**src/rtl/swap_unit_arbiter.sv**
```systemverilog
// Round-robin arbiter sharing one nibble-swap stage between two valid/ready
// requesters, with a one-entry output buffer and a drain counter.
module swap_unit_arbiter #(
    parameter int DATA_W = 8,
    parameter int CNT_W  = 8
) (
    input  logic              clk,
    input  logic              rst,
    input  logic              req0_valid,
    input  logic [DATA_W-1:0] req0_data,
    output logic              req0_ready,
    input  logic              req1_valid,
    input  logic [DATA_W-1:0] req1_data,
    output logic              req1_ready,
    input  logic              swap_en,
    output logic              out_valid,
    output logic [DATA_W-1:0] out_data,
    output logic              out_src,
    input  logic              out_ready,
    output logic              busy,
    output logic [CNT_W-1:0]  done_count
);
    localparam int HALF = DATA_W / 2;

    typedef enum logic {
        EMPTY = 1'b0,
        FULL  = 1'b1
    } buf_state_t;

    buf_state_t        state_reg;
    logic [DATA_W-1:0] out_data_reg;
    logic              out_src_reg;
    logic              last_grant_reg;
    logic [CNT_W-1:0]  done_count_reg;

    logic              can_accept;
    logic              grant0;
    logic              grant1;
    logic              accept0;
    logic              accept1;
    logic              drain;
    logic [DATA_W-1:0] sel_data;
    logic [DATA_W-1:0] swapped_data;
    logic [DATA_W-1:0] data_next;

    assign out_valid  = (state_reg == FULL);
    assign busy       = out_valid;
    assign out_data   = out_data_reg;
    assign out_src    = out_src_reg;
    assign done_count = done_count_reg;

    // A word may enter in the same cycle the held word leaves.
    assign can_accept = !out_valid || out_ready;

    // With both requesting, the one not served last wins.
    assign grant0 = req0_valid && (!req1_valid || last_grant_reg);
    assign grant1 = req1_valid && (!req0_valid || !last_grant_reg);

    // Readys are forced low while reset is asserted.
    assign req0_ready = grant0 && can_accept && !rst;
    assign req1_ready = grant1 && can_accept && !rst;

    assign accept0 = req0_valid && req0_ready;
    assign accept1 = req1_valid && req1_ready;
    assign drain   = out_valid && out_ready;

    assign sel_data = accept1 ? req1_data : req0_data;

    genvar gi;
    generate
        for (gi = 0; gi < HALF; gi++) begin : g_swap
            assign swapped_data[gi]        = sel_data[gi + HALF];
            assign swapped_data[gi + HALF] = sel_data[gi];
        end
    endgenerate

    assign data_next = swap_en ? swapped_data : sel_data;

    always_ff @(posedge clk) begin
        if (rst) begin
            state_reg      <= EMPTY;
            out_data_reg   <= '0;
            out_src_reg    <= 1'b0;
            last_grant_reg <= 1'b1;
            done_count_reg <= '0;
        end else begin
            if (drain) begin
                done_count_reg <= done_count_reg + 1'b1;
            end
            case (state_reg)
                EMPTY: begin
                    if (accept0 || accept1) begin
                        state_reg      <= FULL;
                        out_data_reg   <= data_next;
                        out_src_reg    <= accept1;
                        last_grant_reg <= accept1;
                    end
                end
                FULL: begin
                    if (accept0 || accept1) begin
                        out_data_reg   <= data_next;
                        out_src_reg    <= accept1;
                        last_grant_reg <= accept1;
                    end else if (drain) begin
                        state_reg <= EMPTY;
                    end
                end
                default: state_reg <= EMPTY;
            endcase
        end
    end
endmodule
```
**config.mk**
```make
export PLATFORM = ihp-sg13g2
export DESIGN_NAME = swap_unit_arbiter
export DESIGN_NICKNAME = d
export VERILOG_FILES = /design/src/rtl/swap_unit_arbiter.sv
export SDC_FILE = /design/constraint.sdc
export NUM_CORES = 1
export LEC_CHECK = 0
export BUFFER_PORTS_ARGS = -buffer_cell sg13g2_buf_2
export CELL_PAD_IN_SITES_DETAIL_PLACEMENT = 0
export CELL_PAD_IN_SITES_GLOBAL_PLACEMENT = 2
export CORE_MARGIN = 20
export CORE_UTILIZATION = 29
export CTS_BUF_LIST = sg13g2_buf_16
export DETAILED_ROUTE_END_ITERATION = 10
export GPL_TIMING_DRIVEN = 1
export PLACE_DENSITY = 0.81
export SYNTH_ARGS = -nofsm -noshare
export SYNTH_HDL_FRONTEND = slang
export SYNTH_SLANG_ARGS = --single-unit
```
**constraint.sdc**
```tcl
create_clock -name clk -period 1.07 [get_ports clk]
set_input_delay 0.0535 -clock clk [delete_from_list [all_inputs] [get_ports clk]]
set_output_delay 0.0535 -clock clk [all_outputs]
set_load 0.02 [all_outputs]
```
==> impl_metrics.json, run 1 <==
{
  "fin_area_um2": 2762,
  "dieHeight_um": 122.4,
  "hold_viol": 0,
  "peakVddDrop_v": 0.003432,
  "cts-root-buf": "buf_16",
  "max_slew_margin_pct": 93.50,
  "reg2regPathDepth": 7,
  "cts_tree": "built",
  "rsz0062_at_grt": "no",
  "slew_viol_final": 0,
  "hold_end": "busy$_SDFF_PP0_",
  "gp_congestion": 0.5375,
  "netlist_area_um2": 1967,
  "num_rows": 21,
  "clkLatencyLatePin_ns": 0.13,
  "ys_ff_latch": 19,
  "power_uw": 2193,
  "worstPathArrival_ns": 1.00,
  "hold_path_class": "in -> reg",
  "placed_cells": 167,
  "hold_ws_ns": 0.09458,
  "reg2reg_slack_ns": 0.07,
  "overflow": 0,
  "routedLengthmetal2_um": 1890,
  "clock_skew_ns": 0.001513,
  "ys.warnings.count": 1,
  "num_vias": 874,
  "fmax_ghz": 0.9974,
  "grt_antenna_before_repair": 0,
  "drt-initial-drc-count": 32,
  "ant_nets": 0,
  "die_area_um2": 14970,
  "grt_pass1_vias": 993,
  "synthesis.instances": 108,
  "cts_sinks": 19,
  "port-buffer-count": 42,
  "yosysSeqAreaShare_pct": 47.32,
  "crit_required_ns": 1.07,
  "cts.hold.buffers_added": 0,
  "startpoint_type": "flop",
  "area_growth_pct": 40.41,
  "wl_metal4_um": 2,
  "drive_above_1_share_pct": 31.07,
  "setup_viol": 0,
  "post_dp_cell_area_um2": 2473,
  "worst_pin_slew_ns": 0.1629,
  "routedWlPerCell_um": 21.21,
  "instances_no_fill": 177,
  "synth_area_per_cell_um2": 18.21,
  "holdPathStages": 2,
  "cts_max_path_buffers": 2,
  "chipWidth_um": 122.4,
  "p_per_area_nw_per_um2": 794.3,
  "io_pins": 43,
  "drv_fanout": 0,
  "drc": 0,
  "fin_crit_sh_pct": 93.70,
  "hpwl_um": 3141,
  "start_util_pct": 30.19,
  "hp-start": "rst",
  "r2r-start": "busy$_SDFF_PP0_",
  "p_leak_uw": 0.2502,
  "antennaDiodeCount": 0,
  "endpoint_kind": "flop",
  "nWellTaps": 0,
  "cap_violations": 0,
  "numCtsBuffers": 5,
  "clk_pin_slew_ns": 0.02,
  "firstDrtPassIters": 3,
  "wirelength_um": 3754,
  "grtUsageTotal_pct": 3.750,
  "final_nets": 198,
  "wl_metal3_um": 1860,
  "path_max_fanout": 6,
  "viasPerCell": 4.938,
  "r2r_end": "out_data[4]$_SDFFE_PP0P_",
  "grt_max_degree": 9,
  "final_common_cell": "buf_2",
  "status": "complete, no violations",
  "synth_cell_type_count": 22,
  "coreArea_um2": 6516,
  "layout_common_cells": "buf_2 (42), inv_1 (20), tiehi (19)",
  "grt_pass1_wl_um": 5940,
  "htreeDepth": 2,
  "crit_type": "reg -> reg",
  "timing.final.crit_period_ns": 1.003
}
-- where the power goes --
part           switching (uW)  internal (uW)  total, uW
registers                18.5           1020       1040
logic                     114            110        224
clock network             243            688        931
-- cells by family after synthesis --
kind of cell,synth area share [%]
and+or+nand+nor,17.16
buffers and inverters,9.594
DFF,47.32
AOI/OAI and AO/OA,4.151
xor gates and xnor gates,5.904
muxes,15.50
other,0.3690
-- synth_stat cells (all sizes together) --
cell type | n | share of area, %
nand2 | 5 | 1.8
a21oi | 1 | 0.46
nand3 | 5 | 2.3
nand2b | 2 | 1.2
dfrbpq | 19 | 47
nand4 | 12 | 6.6
dlygate4sd1 | 1 | 0.74
xor2 | 7 | 5.2
o21ai | 8 | 3.7
buf | 7 | 3.0
mux4 | 8 | 15
inv | 19 | 5.8
nor2 | 9 | 3.3
and2 | 1 | 0.46
and3 | 1 | 0.65
xnor2 | 1 | 0.74
tiehi | 1 | 0.37
and4 | 1 | 0.74
-- area by class of cell --
cell class                      count  area, um^2
Clock buffer                        5       226.8
Clock inverter                      3       16.33
Fill cell                         409        3754
Inverter                           19       114.3
Multi-Input combinational cell     61       840.1
Sequential cell                    19       932.6
Tie cell                           19       137.9
Timing Repair Buffer               51       493.5
-- worst max-delay path by stage --
stage	slack [ns]	end	from
final	0.07	out_data[4]$_SDFFE_PP0P_	busy$_SDFF_PP0_
after global routing	0.007	out_data[4]$_SDFFE_PP0P_	busy$_SDFF_PP0_
after CTS	0.009	out_data[4]$_SDFFE_PP0P_	busy$_SDFF_PP0_
after detailed placement	-0.04	out_data[5]$_SDFFE_PP0P_	busy$_SDFF_PP0_
after global placement	-0.02	out_data[3]$_SDFFE_PP0P_	busy$_SDFF_PP0_
after floorplan	0.006	out_data[4]$_SDFFE_PP0P_	busy$_SDFF_PP0_
-- per-layer routing --
layer	share of wire [%]	global-route usage, %	up-vias
Metal1	-	-	508
Metal2	50	8.828	364
Metal3	50	6.436	2
Metal4	0.053	0	0
Metal5	0	0	-
-- worst max-delay path, cell delays in order (launching register included) --
cell and delay [ns]:
dfrbpq_2 0.20, nand2b_2 0.05, nand4_1 0.09, buf_4 0.11, inv_4 0.03, buf_8 0.08, mux4_1 0.22, o21ai_1 0.09
-- through the flow --
step                util (%)  setup TNS [ns]  setup slack, ns
finish                 42.38               0          0.06741
global route           42.38               0         0.006737
CTS                    42.05               0         0.008871
detailed placement     37.96         -0.1256         -0.04085
global placement       37.96        -0.06898         -0.01800
floorplan                  -               0         0.005821
-- repair_timing --
action,CTS,global route
pin swaps,0,1
hold endpoints to repair,0,0
setup buffers,1,1
resized for setup,0,2
setup endpoints to repair,4,8
Note: power is estimated with default switching activity, not from simulation.
==> run 2: changes to the inputs <==
Clock period 1.07 ns to 0.85 ns, I/O delays scaled along.
==> run 2 against run 1 <==
The run now ends with negative setup slack unresolved. Global-route usage grew 0.24 points. Total power grew 27%. Via count grew 11%. Sequential power grew 26%. Setup slack lost 0.19 ns. Wire length grew 13%. Core utilization grew 2.6 points. Combinational power grew 42%. Critical endpoint is now out_data[2]$_SDFFE_PP0P_. Largest cell class unchanged. Largest power group unchanged. Highest routed layer unchanged.
==> impl_metrics.json, run 2 (same netlist as run 1, synthesis figures left out) <==
{
  "fin_crit_sh_pct": 114.4,
  "grtUsageTotal_pct": 3.989,
  "path_max_fanout": 7,
  "final_nets": 214,
  "grt_antenna_before_repair": 0,
  "cts_max_path_buffers": 2,
  "cp_slowest_cell": "mux4_1",
  "coreArea_um2": 6516,
  "worst_pin_slew_ns": 0.1662,
  "hpwl_um": 3574,
  "dieHeight_um": 122.4,
  "endpoint_kind": "flop",
  "final_common_cell": "buf_2",
  "cts-root-buf": "buf_16",
  "io_pins": 43,
  "antennaDiodeCount": 0,
  "cts_tree": "built",
  "gp_congestion": 0.5403,
  "drt-initial-drc-count": 42,
  "power_uw": 2796,
  "hold_path_class": "in -> reg",
  "fin_ws_ns": -0.1228,
  "crit_required_ns": 0.85,
  "htreeDepth": 2,
  "timing.final.crit_period_ns": 0.9728,
  "rsz0062_at_grt": "yes",
  "die_area_um2": 14970,
  "drv_fanout": 0,
  "violations": "negative setup slack",
  "fmax_ghz": 1.028,
  "grt_pass1_wl_um": 6350,
  "placed_cells": 182,
  "num_rows": 21,
  "crit_family": "buffers and inverters",
  "viasPerCell": 5.041,
  "max_slew_margin_pct": 93.37,
  "layout_common_cells": "buf_2 (47), inv_1 (19), tiehi (19)",
  "num_vias": 973,
  "p_leak_uw": 0.2402,
  "drc": 0,
  "cts.hold.buffers_added": 0,
  "status": "finished with violations",
  "grt_pass1_vias": 1061,
  "port-buffer-count": 42,
  "firstDrtPassIters": 3,
  "grt_max_degree": 9,
  "clkLatencyLatePin_ns": 0.13,
  "cp_slowest_stage_delay_ns": 0.22,
  "numCtsBuffers": 5,
  "overflow": 0,
  "crit_type": "reg -> reg",
  "nWellTaps": 0,
  "clock_skew_ns": 0.0009340,
  "peakVddDrop_v": 0.004555,
  "cap_violations": 0,
  "cp_cell_sequence": "nand2_2 > nand4_1 > buf_2 > inv_4 > buf_16 > mux4_1 > o21ai_1",
  "worstPathArrival_ns": 0.97,
  "area_growth_pct": 49.17,
  "slew_viol_final": 0,
  "clk_pin_slew_ns": 0.02,
  "setup_viol": 17,
  "critical_path_buf_inv_count": 3,
  "hold_viol": 0,
  "chipWidth_um": 122.4,
  "startpoint_type": "flop",
  "p_per_area_nw_per_um2": 953.2,
  "drive_above_1_share_pct": 34.72,
  "routedWlPerCell_um": 22.07,
  "wirelength_um": 4259,
  "instances_no_fill": 193,
  "start_util_pct": 30.19,
  "cts_sinks": 19,
  "ant_nets": 0
}
run 2: timing repair:
| item | CTS | global route |
|---|---|---|
| setup buffers | 4 | 0 |
| resized for setup | 5 | 6 |
| pin swaps | 6 | 3 |
| setup endpoints to repair | 15 | 19 |
run 2: worst paths after layout:
path	slack, ns	to	from	depth (start not counted)
max	-0.12	out_data[2]$_SDFFE_PP0P_	last_grant_reg$_SDFFE_PP1P_	7
min	0.14	busy$_SDFF_PP0_	req1_valid	3
max reg2reg	-0.12	out_data[2]$_SDFFE_PP0P_	last_grant_reg$_SDFFE_PP1P_	7
min reg2reg	0.29	out_data[0]$_SDFFE_PP0P_	out_data[0]$_SDFFE_PP0P_	2
run 2: through the flow:
step / TNS [ns] / area, um^2 / util [%] / hold WS, ns / setup slack [ns]
after floorplan: -1.792 / 2105 / - / 0.1768 / -0.2039
after CTS: -1.445 / 2916 / 44.75 / 0.1364 / -0.1435
final: -1.261 / 2934 / 45.03 / 0.1389 / -0.1228
after detailed placement: -1.448 / 2618 / 40.18 / 0.2750 / -0.1771
after global routing: -2.222 / 2934 / 45.03 / 0.1635 / -0.1866
after global placement: -1.148 / 2618 / 40.18 / 0.2668 / -0.1352
run 2: per-layer routing:
metal | track usage [%] | vias to the layer above | wire length [um]
Metal3 | 6.560 | 4 | 1943
Metal1 | - | 542 | -
Metal2 | 9.770 | 427 | 2290
Metal5 | 0 | - | 0
Metal4 | 0 | 0 | 26
run 2: power by group:
group	switching, uW	internal [uW]
Sequential	19.2	1290
Clock	307	866
Combinational	160	158
Total	487	2310
run 2: layout make-up:
| type | instances | area [um^2] |
|---|---|---|
| fill | 410 | 3582 |
| clock buffer | 5 | 226.8 |
| sequential | 19 | 938.0 |
| multi-input combinational | 61 | 849.1 |
| timing repair buffer | 67 | 649.6 |
| tie | 19 | 137.9 |
| clock inverter | 3 | 16.33 |
| inverter | 19 | 116.1 |
run 2: worst reg2reg max path: stages (launching register included):
cell,delay [ns]
dfrbpq_2,0.18
nand2_2,0.03
nand4_1,0.10
buf_2,0.11
inv_4,0.04
buf_16,0.08
mux4_1,0.22
o21ai_1,0.08
==> run 3: changes to the inputs <==
Settings changed: CORE_ASPECT_RATIO set to 1.25, CTS_BUF_LIST sg13g2_buf_16 to sg13g2_buf_8 sg13g2_buf_16.
==> run 3 against run 2 <==
The flow still finishes with violations (negative setup slack). Clock power is 42% lower. Sequential share of layout area is 0.34 points higher. Flip-flop and latch count stayed put. Hold slack worse by 0.017 ns. Combinational power is 4% higher. Final cell count is 1.0% higher. Non-clock buffer count is 2 higher. Global-route usage hardly changed. First-iteration DRC count is 48% lower. Critical path depth stayed put. Setup slack worse by 0.016 ns. Wire length is 3.0% lower. Critical endpoint is now out_data[6]$_SDFFE_PP0P_.
==> impl_metrics.json, run 3 (same netlist as run 1, synthesis figures left out) <==
{
  "status": "finished with violations",
  "violations": "negative setup slack",
  "hold_viol": 0,
  "final_common_cell": "buf_2",
  "wirelength_um": 4133,
  "multi_input_area_um2": 852.8,
  "worstPathArrival_ns": 0.99,
  "area_growth_pct": 47.60,
  "crit_type": "reg -> reg",
  "io_pins": 43,
  "fin_ws_ns": -0.1385,
  "start_util_pct": 30.80,
  "p_per_area_nw_per_um2": 798.4,
  "path_max_fanout": 7,
  "cp_cell_sequence": "nand2_2 > nand4_1 > buf_2 > inv_4 > buf_16 > mux4_1 > o21ai_1",
  "endpoint_kind": "flop",
  "final_util_pct": 45.47,
  "cts_tree": "built",
  "dr.max_layer_used": "Metal4",
  "regArea_um2": 938.0,
  "ant_nets": 0,
  "overflow": 0,
  "grt_antenna_before_repair": 0,
  "drt-initial-drc-count": 22,
  "cts-root-buf": "buf_8",
  "final_nets": 216,
  "nWellTaps": 0,
  "die_area_um2": 15010,
  "cp_slowest_cell": "mux4_1",
  "chipWidth_um": 113.7,
  "clk_pin_slew_ns": 0.03,
  "wl_metal3_um": 1867,
  "cts_max_path_buffers": 2,
  "drv_fanout": 0,
  "cp_slowest_stage_delay_ns": 0.22,
  "rsz0062_at_grt": "yes",
  "port-buffer-count": 42,
  "routedLengthmetal2_um": 2261,
  "firstDrtPassIters": 4,
  "post_dp_cell_area_um2": 2618,
  "timing.final.crit_period_ns": 0.9885,
  "numCtsBuffers": 5,
  "routedWlPerCell_um": 21.19,
  "max_slew_margin_pct": 93.39,
  "viasPerCell": 4.903,
  "p_leak_uw": 0.2302,
  "hold_path_class": "in -> reg",
  "setup_viol": 18,
  "coreArea_um2": 6385,
  "grt_pass1_vias": 1066,
  "hpwl_um": 3446,
  "clkLatencyLatePin_ns": 0.14,
  "cap_violations": 0,
  "startpoint_type": "flop",
  "num_vias": 956,
  "instances_no_fill": 195,
  "fin_area_um2": 2903,
  "crit_required_ns": 0.86,
  "placed_cells": 180,
  "dieHeight_um": 132.1,
  "clock_skew_ns": 0.001404,
  "slew_viol_final": 0,
  "wl_metal4_um": 4,
  "fin_crit_sh_pct": 116.3,
  "drc": 0,
  "worst_pin_slew_ns": 0.1657,
  "cts_sinks": 19,
  "power_uw": 2318,
  "gp_congestion": 0.5652,
  "grt_max_degree": 9,
  "antennaDiodeCount": 0,
  "nFillCells": 418,
  "num_rows": 23,
  "layout_common_cells": "buf_2 (46), inv_1 (19), tiehi (19)",
  "grtUsageTotal_pct": 4.020,
  "grt_pass1_wl_um": 6465,
  "htreeDepth": 2,
  "drive_above_1_share_pct": 35.90,
  "cts.hold.buffers_added": 0,
  "fmax_ghz": 1.012,
  "peakVddDrop_v": 0.008009
}
==> run 3: cell types whose count changed in the layout (fill, tap and decap cells not counted), sizes merged <==
| cell | previous run | this run |
|---|---|---|
| buf | 72 | 74 |
==> run 3: stage by stage <==
stage | hold slack [ns] | TNS (ns) | worst slack, ns
floorplan | 0.1768 | -1.792 | -0.2039
global route | 0.1527 | -2.558 | -0.1993
finish | 0.1215 | -1.427 | -0.1385
detailed placement | 0.2693 | -1.393 | -0.1732
CTS | 0.1231 | -1.340 | -0.1453
global placement | 0.2680 | -1.055 | -0.1297
==> run 3: final timing paths <==
kind / startpoint / cells past startpoint / endpoint / slack, ns
setup reg to reg: last_grant_reg$_SDFFE_PP1P_ / 7 / out_data[6]$_SDFFE_PP0P_ / -0.14
hold / removal: req1_valid / 3 / busy$_SDFF_PP0_ / 0.12
setup / recovery: last_grant_reg$_SDFFE_PP1P_ / 7 / out_data[6]$_SDFFE_PP0P_ / -0.14
hold reg to reg: out_data[5]$_SDFFE_PP0P_ / 2 / out_data[5]$_SDFFE_PP0P_ / 0.29
==> run 3: layout make-up <==
cell class	count	share of cell area (%)
flip-flops and latches	19	32.31
repair buffers	69	24.81
clock buffers	5	4.063
multi-input cells	61	29.37
inverters	19	4.125
clock inverters	3	0.5625
tie cells	19	4.750
==> run 3: repair_timing <==
item	CTS	global route
pin swaps	8	4
setup buffers	6	3
gates resized for setup	12	8
endpoints found under the setup margin	15	19
==> run 3: per-layer routing <==
metal / vias to the layer above / global-route usage [%]
Metal1: 546 / -
Metal2: 408 / 9.947
Metal3: 2 / 6.486
Metal4: 0 / 0
Metal5: - / 0
==> run 3: worst max-delay path, delay by kind of cell (launching register included) <==
family	cells	cell delay [ns]
flops	1	0.19
simple gates	2	0.13
compound gates	1	0.09
buf+inv	3	0.23
mux	1	0.22
==> run 3: power breakdown <==
part / internal (uW) / switching, uW
Combinational: 171 / 160
Sequential: 1280 / 19.5
Clock: 443 / 239
